**config.mk**
```make
export PLATFORM = ihp-sg13g2
export DESIGN_NAME = syscall_console
export DESIGN_NICKNAME = d
export VERILOG_FILES = /design/src/rtl/syscall_console.sv
export SDC_FILE = /design/constraint.sdc
export NUM_CORES = 1
export LEC_CHECK = 0
export ABC_AREA = 1
export BUFFER_PORTS_ARGS = -buffer_cell sg13g2_buf_2
export CORE_ASPECT_RATIO = 1.2
export CORE_MARGIN = 35
export CORE_UTILIZATION = 50
export CTS_CLUSTER_DIAMETER = 40
export DETAILED_ROUTE_END_ITERATION = 8
export PLACE_DENSITY = 0.79
export SLEW_MARGIN = 20
export SYNTH_ARGS = -nofsm -noshare
export SYNTH_HDL_FRONTEND = slang
export SYNTH_SLANG_ARGS = --single-unit
```
**constraint.sdc**
```tcl
create_clock -name clock -period 2.15 [get_ports clock]
set_input_delay 0.1075 -clock clock [delete_from_list [all_inputs] [get_ports clock]]
set_output_delay 0.1075 -clock clock [all_outputs]
set_load 0.01 [all_outputs]
```
**src/rtl/syscall_console.sv**
```systemverilog
// syscall_console -- service end of the processor's syscall interface.
//
// When the core raises `syscall`, the $v0/$a0 values are latched and the
// console service runs while `busy` stalls the PC:
//   print-int  : signed decimal of a0 (32-cycle double-dabble), optional newline
//   print-char : a0[7:0]
//   exit       : sticky `halted`, busy held high forever (until reset)
//   other      : one-cycle `error` pulse, then completion
// Bytes leave over a valid/ready port; a byte moves when char_valid &&
// char_ready are both high at a rising clock edge.
//
// Ports:
//   clock       system clock, all state changes on posedge
//   reset       synchronous active-high reset
//   syscall     level request, sampled only in IDLE
//   v0, a0      service code and argument (latched on acceptance)
//   busy        high while a request is in service
//   done        one-cycle completion pulse
//   char_valid  byte on char_data is offered
//   char_data   ASCII byte
//   char_ready  sink accepts the offered byte
//   halted      sticky after an exit service
//   error       one-cycle pulse on an unknown service code
module syscall_console #(
  parameter bit          NEWLINE_EN      = 1'b1,
  parameter logic [7:0]  NEWLINE_CHAR    = 8'h0A,
  parameter logic [31:0] CODE_PRINT_INT  = 32'd1,
  parameter logic [31:0] CODE_EXIT       = 32'd10,
  parameter logic [31:0] CODE_PRINT_CHAR = 32'd11
) (
  input  logic        clock,
  input  logic        reset,
  input  logic        syscall,
  input  logic [31:0] v0,
  input  logic [31:0] a0,
  output logic        busy,
  output logic        done,
  output logic        char_valid,
  output logic [7:0]  char_data,
  input  logic        char_ready,
  output logic        halted,
  output logic        error
);

  // ERR is the single cycle that carries the error pulse before DONE.
  typedef enum logic [3:0] {
    IDLE    = 4'd0,
    CONVERT = 4'd1,
    SIGN    = 4'd2,
    DIGITS  = 4'd3,
    NL      = 4'd4,
    CHAR    = 4'd5,
    ERR     = 4'd6,
    DONE    = 4'd7,
    HALT    = 4'd8
  } state_t;

  // One double-dabble iteration: add 3 to every BCD digit >= 5, then shift
  // the combined {bcd, bin} register left by one.
  function automatic logic [71:0] dabble_step(input logic [39:0] bcd,
                                               input logic [31:0] bin);
    logic [39:0] adj;
    adj = bcd;
    for (int i = 0; i < 10; i++) begin
      if (adj[i*4 +: 4] >= 4'd5) begin
        adj[i*4 +: 4] = adj[i*4 +: 4] + 4'd3;
      end
    end
    return {adj[38:0], bin, 1'b0};
  endfunction

  // Digit at position idx (0 = least significant).
  function automatic logic [3:0] digit_at(input logic [39:0] bcd,
                                          input logic [3:0]  idx);
    logic [3:0] d;
    d = 4'd0;
    for (int i = 0; i < 10; i++) begin
      if (idx == 4'(i)) begin
        d = bcd[i*4 +: 4];
      end
    end
    return d;
  endfunction

  // Position of the most significant non-zero digit; 0 for a zero value so
  // that a lone '0' is printed.
  function automatic logic [3:0] lead_digit(input logic [39:0] bcd);
    logic [3:0] l;
    l = 4'd0;
    for (int i = 0; i < 10; i++) begin
      if (bcd[i*4 +: 4] != 4'd0) begin
        l = 4'(i);
      end
    end
    return l;
  endfunction

  function automatic logic [7:0] to_ascii(input logic [3:0] d);
    return {4'h3, d};
  endfunction

  state_t      state_r;
  logic [39:0] bcd_r;
  logic [31:0] bin_r;
  logic        neg_r;
  logic [4:0]  cnt_r;
  logic [3:0]  idx_r;
  logic        busy_r;
  logic        done_r;
  logic        char_valid_r;
  logic [7:0]  char_data_r;
  logic        halted_r;
  logic        error_r;

  logic [71:0] step_s;
  logic [39:0] bcd_fin_s;
  logic [3:0]  lead_s;

  // The final conversion step feeds the first byte directly, so the first
  // digit is offered on the edge that completes the 32nd iteration.
  assign step_s    = dabble_step(bcd_r, bin_r);
  assign bcd_fin_s = step_s[71:32];
  assign lead_s    = lead_digit(bcd_fin_s);

  assign busy       = busy_r;
  assign done       = done_r;
  assign char_valid = char_valid_r;
  assign char_data  = char_data_r;
  assign halted     = halted_r;
  assign error      = error_r;

  // Service FSM with all outputs registered.
  always_ff @(posedge clock) begin
    if (reset) begin
      state_r      <= IDLE;
      bcd_r        <= 40'd0;
      bin_r        <= 32'd0;
      neg_r        <= 1'b0;
      cnt_r        <= 5'd0;
      idx_r        <= 4'd0;
      busy_r       <= 1'b0;
      done_r       <= 1'b0;
      char_valid_r <= 1'b0;
      char_data_r  <= 8'h00;
      halted_r     <= 1'b0;
      error_r      <= 1'b0;
    end else begin
      done_r  <= 1'b0;
      error_r <= 1'b0;
      case (state_r)
        IDLE: begin
          if (syscall) begin
            busy_r <= 1'b1;
            bin_r  <= a0[31] ? (~a0 + 32'd1) : a0;
            neg_r  <= a0[31];
            bcd_r  <= 40'd0;
            cnt_r  <= 5'd0;
            if (v0 == CODE_PRINT_INT) begin
              state_r <= CONVERT;
            end else if (v0 == CODE_PRINT_CHAR) begin
              state_r      <= CHAR;
              char_valid_r <= 1'b1;
              char_data_r  <= a0[7:0];
            end else if (v0 == CODE_EXIT) begin
              state_r  <= HALT;
              halted_r <= 1'b1;
            end else begin
              state_r <= ERR;
              error_r <= 1'b1;
            end
          end
        end
        CONVERT: begin
          bcd_r <= bcd_fin_s;
          bin_r <= step_s[31:0];
          cnt_r <= cnt_r + 5'd1;
          if (cnt_r == 5'd31) begin
            char_valid_r <= 1'b1;
            idx_r        <= lead_s;
            if (neg_r) begin
              state_r     <= SIGN;
              char_data_r <= 8'h2D;
            end else begin
              state_r     <= DIGITS;
              char_data_r <= to_ascii(digit_at(bcd_fin_s, lead_s));
            end
          end
        end
        SIGN: begin
          if (char_ready) begin
            state_r     <= DIGITS;
            char_data_r <= to_ascii(digit_at(bcd_r, idx_r));
          end
        end
        DIGITS: begin
          if (char_ready) begin
            if (idx_r != 4'd0) begin
              idx_r       <= idx_r - 4'd1;
              char_data_r <= to_ascii(digit_at(bcd_r, idx_r - 4'd1));
            end else if (NEWLINE_EN) begin
              state_r     <= NL;
              char_data_r <= NEWLINE_CHAR;
            end else begin
              state_r      <= DONE;
              char_valid_r <= 1'b0;
              char_data_r  <= 8'h00;
              done_r       <= 1'b1;
              busy_r       <= 1'b0;
            end
          end
        end
        NL, CHAR: begin
          if (char_ready) begin
            state_r      <= DONE;
            char_valid_r <= 1'b0;
            char_data_r  <= 8'h00;
            done_r       <= 1'b1;
            busy_r       <= 1'b0;
          end
        end
        ERR: begin
          state_r <= DONE;
          done_r  <= 1'b1;
          busy_r  <= 1'b0;
        end
        DONE: begin
          state_r <= IDLE;
        end
        HALT: begin
          state_r <= HALT;
        end
        default: begin
          state_r      <= IDLE;
          busy_r       <= 1'b0;
          char_valid_r <= 1'b0;
        end
      endcase
    end
  end

endmodule
```
==> results of run 1 <==
## final timing paths
kind                                                  end  cells past startpoint
worst max-delay path            char_data[0]$_SDFFE_PP0P_                     16
worst min-delay path               bin_r[31]$_SDFFE_PP0P_                      3
worst max register to register  char_data[0]$_SDFFE_PP0P_                     16
worst min register to register        halted$_SDFFE_PP0P_                      2
## per-stage QoR
stage	std cells	util, %	hold slack (ps)	area, µm²
finish	1303	61.24	21.56	15690
global route	1303	61.24	8.882	15690
CTS	1293	60.63	10.15	15530
detailed placement	1261	57.30	274.5	14680
global placement	1261	57.30	272.7	14680
floorplan	1156	-	217.8	13810
## cell families (layout without fill, tap and decap cells)
| family | after synthesis | count (layout) | share of synthesized area, % |
|---|---|---|---|
| xor gates and xnor gates | 32 | 32 | 3.546 |
| other | 1 | 99 | 0.05540 |
| AOI/OAI and AO/OA | 283 | 283 | 21.57 |
| DFF | 99 | 99 | 37.02 |
| buffers and inverters | 181 | 328 | 8.781 |
| and+or+nand+nor | 462 | 462 | 29.03 |
## worst max-delay path: stages (launching register included)
cell and delay (ps):
dfrbpq_1 240, inv_1 70, nor2_1 140, nor2_1 100, o21ai_1 110, nand2_1 130, nor4_2 150, nand2_2 130
a21oi_1 130, buf_1 140, buf_2 130, nand4_1 130, nand3_1 70, nor2b_1 50, nand2_1 40, nand2_1 50
a21oi_1 60
## flip-flops by register name (all words and copies together) (netlist names)
| signal | count |
|---|---|
| char_valid | 1 |
| char_data | 8 |
| halted | 1 |
| bin_r | 32 |
| cnt_r | 5 |
| error | 1 |
| neg_r | 1 |
| busy | 1 |
| state_r | 4 |
| done | 1 |
| bcd_r | 40 |
| idx_r | 4 |
## cell usage in the layout, fill, tap and decap left out, types with 16 or more instances in the layout
| master | Yosys | final |
|---|---|---|
| a21o_1 | 21 | 21 |
| a21oi_1 | 124 | 124 |
| a221oi_1 | 22 | 22 |
| a22oi_1 | 32 | 32 |
| buf_1 | 49 | 91 |
| buf_16 | 0 | 16 |
| buf_2 | 10 | 85 |
| dfrbpq_1 | 99 | 93 |
| inv_1 | 116 | 127 |
| nand2_1 | 191 | 189 |
| nand3_1 | 37 | 37 |
| nand4_1 | 36 | 36 |
| nor2_1 | 106 | 98 |
| nor2b_1 | 23 | 23 |
| nor3_1 | 23 | 21 |
| o21ai_1 | 83 | 83 |
| tiehi | 1 | 99 |
| xnor2_1 | 29 | 29 |
## timing repair
item,in CTS,in global routing
gates resized for setup,0,26
setup endpoints to repair,0,4
endpoints found under the hold margin,3,0
hold buffers,2,0
setup buffers,0,10
## per-layer routing
layer	part of all wire [%]	GRT usage (%)	up-vias	routed length, µm
Metal5	0.0062	0	-	2
Metal2	50	20.29	3624	16180
Metal1	-	-	4040	-
Metal3	40	11.10	446	12820
Metal4	10	0.9881	2	3368
## area by class of cell
type                            count  share of cell area (%)
Clock buffer                       17                   4.775
Inverter                          118                   4.139
Sequential cell                    99                   30.97
Clock inverter                     13                  0.4509
Timing Repair Buffer              180                   9.516
Multi-Input combinational cell    777                   45.57
Tie cell                           99                   4.579
## where the power goes
part / switching, mW / internal [mW] / total [mW]
registers: 0.139 / 2.90 / 3.04
logic: 1.10 / 0.574 / 1.68
clock network: 0.587 / 1.13 / 1.72
==> flow_summary_export.csv, run 1 <==
group,metric,value,unit
clock_network,clock-sinks,99,
sta,slew_headroom,84.63,%
sta,clock_skew,5.273,ps
setup_path,worstPathArrival,2190,ps
placement,io_buffers,80,
logic_synthesis,synthFlopType,"dfrbpq_1",
status,violations,"fanout limit",
min_path,hp-start,"a0[31]",
drt,drtIter0Drc,615,
logic_synthesis,yosysTopAreaCellShare,37.02,%
clock_network,cts_root_buf,"buf_8",
sta,drv_fanout,1,
sta,period_share,93.35,%
global_route,grt_overflow,0,
cells_and_area,fin_nets,1360,
sta,fin_ws,142.9,ps
placement,dp_hpwl,26350,µm
setup_path,critPathLaunchType,"flop",
power,ir_drop,8113,µV
drt,wire_per_inst,24.84,µm
power,p_per_area,410.1,nW/µm²
sta,tightest_slew,385.4,ps
logic_synthesis,synth_cells,1058,
global_route,grt_max_degree,17,
sta,max_freq,498.2,MHz
logic_synthesis,synth_common_cells,"nand2_1, a21oi_1, inv_1",
drt,drt_first_pass_iters,4,
logic_synthesis,yosysSeqAreaShare,37.02,%
logic_synthesis,synth-seq-cells,99,
logic_synthesis,yosysTopAreaCell,"dfrbpq_1",
global_route,antenna_found_initial,0,
status,status,"complete, but fails checks",
drt,vias_per_cell,6.226,
sta,finalSetupTns,0,ps
logic_synthesis,syn_area,13100,µm²
drt,drc,0,
run,max_cap_violations,0,
clock_network,path_clk_slew,30,ps
floorplan,die_h,247.3,µm
floorplan,die_width,217.8,µm
sta,drv_slew,0,
cells_and_area,seqCellArea,4861,µm²
logic_synthesis,synth.most_common_cell,"nand2_1",
clock_network,numCtsBuffers,17,
power,p_leak,690.3,nW
sta,period_minus_slack,2007,ps
cells_and_area,diodes,0,
min_path,hold_class,"input port to flop",
sta,finalSetupViolCount,0,
clock_network,clockBufferDepth,2,
setup_path,critPathKind,"flop to flop",
cells_and_area,area_delta_synth_final,19.78,%
logic_synthesis,synth.avg_cell_area,12.38,µm²
floorplan,row_count,46,
logic_synthesis,synth_warnings,1,
setup_path,cp_max_fo,7,
drt,ant_nets,0,
placement,place_ws,123.4,ps
clock_network,clock_latency,300,ps
floorplan,start_util,51.13,%
setup_path,crit_path_start,"bcd_r[34]$_SDFFE_PP0P_",
clock_network,tritoncts,"built",
floorplan,core_area,25620,µm²
global_route,grtUsageTotal,7.835,%
placement,gp_congestion,0.5636,
global_route,grt_pass1_wl,49200,µm
cells_and_area,multiInputGateArea,7151,µm²
floorplan,taps,0,
cells_and_area,drive_above_1_share,10.74,%
cells_and_area,n_fill_cell,1418,
drt,via_count,8112,
setup_path,cp-end-kind,"flop",
logic_synthesis,synthTopCellsByArea,"dfrbpq_1, nand2_1, a21oi_1, nor2_1, o21ai_1",
drt,drt-total-wl,32370,µm
global_route,grt_pass1_vias,7432,
setup_path,required,2330,ps
floorplan,num_io_pins,81,
setup_path,r2r_slack,140,ps
setup_path,r2r-start,"bcd_r[34]$_SDFFE_PP0P_",
logic_synthesis,synthDistinctLibCells,30,
sta,hold_violations,0,
sta,rsz0062_at_grt,"true",
power,total_power,6.435,mW
floorplan,die_area,53860,µm²
clock_network,htree_levels,4,
(Power assumes the default switching activity.)
==> run 2, diff against run 1 <==
Settings changed: ABC_AREA 1 to default, PLACE_DENSITY 0.79 to 0.78.
==> run 2 against run 1 <==
  * Clock power is essentially flat
  * Synthesized cell count grew 1.5%
  * Clock skew grew 6.9 ps
  * The flow still finishes with violations (fanout limit)
  * Utilization shrank 2.9 points
  * Largest cell class unchanged
  * Critical path depth shrank 8
  * Area after synthesis grew 10%
  * Register-to-register slack gained 140 ps
  * First-iteration DRC count shrank 1.3%
==> flow_summary_export.csv, run 2 <==
group,metric,value,unit
clock_network,cts_repair_resize_count,0,
cells_and_area,fin_nets,1344,
setup_path,required,2330,ps
placement,dp_hpwl,27320,µm
logic_synthesis,yosysTopAreaCell,"dfrbpq_1",
cells_and_area,final_cells,1287,
floorplan,core_area,28130,µm²
logic_synthesis,synth.avg_cell_area,13.47,µm²
floorplan,taps,0,
power,p_per_area,372.5,nW/µm²
power,power_frac_seq,48.0,%
global_route,grtUsageTotal,7.619,%
sta,clock_skew,12.16,ps
global_route,grt_pass1_vias,7883,
run,max_cap_violations,0,
sta,hold_violations,0,
cells_and_area,area_delta_synth_final,13.45,%
logic_synthesis,synthDistinctLibCells,42,
cells_and_area,top_register,"bcd_r",
sta,holdWs,17.78,ps
sta,rsz0062_at_grt,"false",
drt,dr_wl_metal4,3114,µm
status,violations,"fanout limit",
clock_network,htree_levels,4,
power,pwr-share-comb,23.9,%
sta,period_minus_slack,1870,ps
sta,finalSetupTns,0,ps
drt,wl_metal2,16730,µm
logic_synthesis,synth_cells,1074,
drt,drtIter0Drc,607,
clock_network,path_clk_slew,30,ps
setup_path,r2r_slack,280,ps
power,p_leak,806.0,nW
clock_network,cts_root_buf,"buf_8",
drt,ant_nets,0,
global_route,grt_max_degree,17,
power,ir_drop,12680,µV
global_route,grt_pass1_wl,52130,µm
logic_synthesis,syn_area,14470,µm²
logic_synthesis,synthTopCellsByArea,"dfrbpq_1, o21ai_1, a22oi_1, nor2_1, nand2_1",
logic_synthesis,synthFlopType,"dfrbpq_1",
clock_network,tritoncts,"built",
logic_synthesis,synth-seq-cells,99,
sta,period_share,86.97,%
min_path,min_path_cells,3,
min_path,min_to,"char_data[7]$_SDFFE_PP0P_",
drt,drt_first_pass_iters,4,
setup_path,cp-end-kind,"flop",
cells_and_area,final_common_cell,"o21ai_1",
sta,drv_slew,0,
placement,gp_congestion,0.5600,
floorplan,die_area,57760,µm²
logic_synthesis,yosysTopAreaCellShare,33.53,%
drt,wire_per_inst,26.23,µm
setup_path,critPathLaunchType,"flop",
sta,max_freq,534.8,MHz
cells_and_area,final_util,58.36,%
setup_path,cp_max_fo,5,
clock_network,cts_setup_buffers,0,
cells_and_area,largest_reg_flops,40,
sta,finalSetupViolCount,0,
placement,place_ws,223.9,ps
setup_path,worstPathArrival,2050,ps
cells_and_area,mostFrequentLayoutCells,"o21ai_1, buf_1, nor2_1, nand2_1",
cells_and_area,fin_area,16420,µm²
drt,drc,0,
floorplan,die_width,225.3,µm
floorplan,num_io_pins,81,
setup_path,rr_worst_depth,8,
floorplan,die_h,256.4,µm
placement,dp_cells,1255,
clock_network,clockBufferDepth,2,
setup_path,r2r-start,"bcd_r[12]$_SDFFE_PP0P_",
placement,placed_area,15560,µm²
power,p_switching,1.618,mW
global_route,antenna_found_initial,0,
setup_path,critPathKind,"flop to flop",
clock_network,clock-sinks,99,
setup_path,r2r-end,"char_data[1]$_SDFFE_PP0P_",
drt,drt-total-wl,33760,µm
power,p_clk_share,28.1,%
placement,io_buffers,80,
clock_network,clock_latency,310,ps
clock_network,numCtsBuffers,17,
cells_and_area,n_fill_cell,1584,
min_path,hp-start,"a0[7]",
logic_synthesis,yosysSeqAreaShare,33.53,%
status,status,"complete, but fails checks",
cells_and_area,diodes,0,
drt,via_count,8396,
floorplan,start_util,51.44,%
floorplan,row_count,48,
global_route,grt_overflow,0,
drt,vias_per_cell,6.524,
logic_synthesis,synth_common_cells,"o21ai_1, nor2_1, nand2_1",
sta,tightest_slew,417.8,ps
power,swShare,26.46,%
logic_synthesis,synth_warnings,1,
drt,dr_wl_metal3,13840,µm
drt,route.top_layer_used,"Metal5",
min_path,hold_class,"input port to flop",
sta,slew_headroom,83.34,%
sta,fin_ws,280.2,ps
cells_and_area,drive_above_1_share,10.10,%
power,internal_power,4.497,mW
power,total_power,6.115,mW
logic_synthesis,synth.most_common_cell,"o21ai_1",
sta,drv_fanout,1,
==> run 2: power groups by stage <==
stage	clock network (mW)	logic, mW	registers (mW)
global placement	0	1.40	2.96
finish	1.72	1.46	2.93
CTS	1.75	1.45	2.94
global route	1.82	1.61	2.95
detailed placement	0	1.44	2.96
floorplan	0	1.05	2.93
==> run 2: worst max-delay path by stage <==
stage / slack (ps) / startpoint / to / cells past startpoint
after floorplan: 660 / bcd_r[4]$_SDFFE_PP0P_ / char_data[1]$_SDFFE_PP0P_ / 11
after global placement: 330 / v0[18] / char_data[2]$_SDFFE_PP0P_ / 11
after detailed placement: 220 / v0[27] / char_data[2]$_SDFFE_PP0P_ / 11
after CTS: 290 / bcd_r[12]$_SDFFE_PP0P_ / char_data[1]$_SDFFE_PP0P_ / 8
after global routing: 100 / bcd_r[12]$_SDFFE_PP0P_ / char_data[0]$_SDFFE_PP0P_ / 8
final: 280 / bcd_r[12]$_SDFFE_PP0P_ / char_data[1]$_SDFFE_PP0P_ / 8
==> run 2: what timing repair did <==
action,4_1_cts,5_1_grt
hold buffers,1,1
endpoints found under the setup margin,0,0
endpoints found under the hold margin,1,1
==> run 2: kinds of logic after synthesis <==
group           Yosys count  share of synthesized area [%]
other cells               1                        0.05017
mux                      21                          2.797
flops                    99                          33.53
compound gates          332                          23.38
xor+xnor                 41                          4.114
simple gates            438                          26.73
buf+inv                 142                          9.407
==> run 2: final cells by class <==
cell class | instances | area (µm²) | share of cell area (%)
repair buffers | 198 | 1617 | 9.847
inverters | 29 | 159.7 | 0.9726
multi-input cells | 832 | 8252 | 50.27
clock inverters | 13 | 70.76 | 0.4310
flip-flops and latches | 99 | 4850 | 29.54
tie cells | 99 | 718.5 | 4.377
clock buffers | 17 | 749.3 | 4.565
==> run 2: critical path, stage by stage, from the launching register on <==
cell and delay [ps]:
dfrbpq_1 180, o21ai_1 200, xnor2_1 220, nand4_1 370
nor4_2 330, and2_1 160, a21o_1 100, or4_1 100
a21o_1 90
==> run 2: layer usage <==
layer / up-vias / global-route usage, %
Metal4: 11 / 0.4602
Metal2: 3738 / 19.88
Metal5: - / 0
Metal3: 459 / 11.11
Metal1: 4188 / -
==> run 3, diff against run 2 <==
Settings changed: CORE_ASPECT_RATIO 1.2 to 1.75.
==> run 3 against run 2 <==
  * The run still ends with fanout limit unresolved
  * Clock power about the same
  * Flip-flop and latch count did not move
  * Non-clock buffer count grew 1
  * Worst hold slack improved by 5.9 ps
  * Design area barely moved
  * Sequential share of layout area barely moved
  * First-iteration DRC count rose by 34%
  * Clock-buffer cell count did not move
  * Sequential power about the same
  * Die area increased by 1.5%
  * Register-to-register slack worse by 90 ps
  * Utilization is 0.10 points higher
  * Highest routed layer unchanged
==> flow_summary_export.csv, run 3 (synthesis gave the netlist of run 2 again) <==
group,metric,value,unit
setup_path,critPathKind,"flop to flop",
floorplan,die_area,58590,µm²
min_path,hold_class,"input port to flop",
floorplan,core_area,28100,µm²
status,status,"complete, but fails checks",
floorplan,die_width,198.6,µm
clock_network,tritoncts,"built",
global_route,grt_pass1_wl,55560,µm
setup_path,cp-end-kind,"flop",
sta,finalSetupTns,0,ps
clock_network,htree_levels,4,
power,p_leak,792.9,nW
floorplan,die_h,295.0,µm
setup_path,cp_max_fo,7,
sta,max_freq,509.7,MHz
run,max_cap_violations,0,
sta,clock_skew,10.48,ps
drt,drc,0,
floorplan,taps,0,
cells_and_area,largest_reg_flops,40,
clock_network,cts_root_buf,"buf_8",
sta,finalSetupViolCount,0,
drt,drt-total-wl,36990,µm
status,violations,"fanout limit",
setup_path,critPathLaunchType,"flop",
floorplan,num_io_pins,81,
cells_and_area,area_delta_synth_final,13.52,%
sta,slew_headroom,83.73,%
sta,period_minus_slack,1962,ps
global_route,grtUsageTotal,8.331,%
cells_and_area,fin_nets,1345,
drt,drt_first_pass_iters,5,
clock_network,clockBufferDepth,2,
clock_network,cts_setup_buffers,0,
cells_and_area,diodes,0,
power,p_per_area,376.8,nW/µm²
cells_and_area,n_fill_cell,1634,
sta,drv_fanout,1,
cells_and_area,final_cells,1288,
cells_and_area,seqCellArea,4850,µm²
setup_path,cp_slowest_cell,"or4_1",
clock_network,numCtsBuffers,17,
placement,gp_congestion,0.5924,
global_route,grt_max_degree,17,
clock_network,cts_repair_resize_count,0,
setup_path,slowest_delay,330,ps
drt,wire_per_inst,28.72,µm
cells_and_area,multiInputGateArea,8252,µm²
clock_network,clock-sinks,99,
placement,io_buffers,80,
sta,drv_slew,0,
setup_path,required,2320,ps
drt,drtIter0Drc,813,
placement,dp_cells,1256,
global_route,grt_overflow,0,
cells_and_area,mostFrequentLayoutCells,"o21ai_1, buf_1, nor2_1, nand2_1",
clock_network,path_clk_slew,30,ps
global_route,antenna_found_initial,0,
drt,vias_per_cell,6.780,
sta,tightest_slew,407.9,ps
setup_path,cp_top_family,"simple AND/OR/NAND/NOR gates",
floorplan,start_util,51.50,%
sta,period_share,91.24,%
sta,rsz0062_at_grt,"false",
cells_and_area,drive_above_1_share,9.938,%
power,ir_drop,4784,µV
setup_path,crit_buf_inv,1,
floorplan,row_count,58,
cells_and_area,top_register,"bcd_r",
clock_network,clock_latency,300,ps
sta,hold_violations,0,
setup_path,worstPathArrival,2130,ps
clock_network,cts_hold_buf,2,
drt,ant_nets,0,
drt,via_count,8733,
placement,dp_hpwl,30630,µm
global_route,grt_pass1_vias,7863,
cells_and_area,final_common_cell,"o21ai_1",
setup_path,critical_path.cell_chain,"buf_1 -> o21ai_1 -> xnor2_1 -> or4_1 -> a21oi_2 -> nand2b_1 -> nor2_1 -> nor4_1 -> a221oi_1",
-- run 3: cell types whose count changed in the layout (fill, tap and decap cells not counted), sizes merged --
| cell | before | now |
|---|---|---|
| buf | 213 | 214 |
-- run 3: metal layers --
metal   vias up  wire length [µm]  track usage [%]
Metal3      569             12650            9.749
Metal1     4197                 -                -
Metal2     3953             18760            23.17
Metal5        -                25                0
Metal4       14              5550            2.142
-- run 3: cell type report --
type / count / share of cell area, %
Clock buffer: 17 / 4.562
Clock inverter: 13 / 0.4308
Inverter: 29 / 0.9721
Multi-Input combinational cell: 832 / 50.24
Sequential cell: 99 / 29.53
Tie cell: 99 / 4.374
Timing Repair Buffer: 199 / 9.897
-- run 3: tightest hold or removal path: cells and delay by family --
kind / cells / cell delay, ps
AO/OA/AOI/OAI: 1 / 60
buffers and inverters: 1 / 70
AND/OR/NAND/NOR: 1 / 50
-- run 3: report_power, final --
group	switching [mW]	total [mW]	internal (mW)
registers	0.112	2.94	2.83
clock network	0.604	1.74	1.13
logic	0.969	1.51	0.539
total	1.68	6.19	4.50
-- run 3: per-stage QoR --
step                instance area [µm²]  setup slack, ps  total power, mW  hold WS (ps)  utilization (%)
finish                            16430            188.2            6.189         23.67            58.46
global route                      16430            82.50            6.439         4.085            58.46
CTS                               16430            253.3            6.185        0.5383            58.46
detailed placement                15570            245.5            4.450         280.4            55.42
global placement                  15570            282.1            4.429         271.9            55.42
floorplan                         15180            664.2            3.974         217.5                -
-- run 3: final timing paths --
path / cells past startpoint / end / slack, ps / start
worst max-delay path: 9 / char_data[3]$_SDFFE_PP0P_ / 190 / bcd_r[20]$_SDFFE_PP0P_
worst min-delay path: 3 / done$_SDFF_PP0_ / 20 / char_ready
worst max register to register: 9 / char_data[3]$_SDFFE_PP0P_ / 190 / bcd_r[20]$_SDFFE_PP0P_
worst min register to register: 2 / halted$_SDFFE_PP0P_ / 290 / halted$_SDFFE_PP0P_
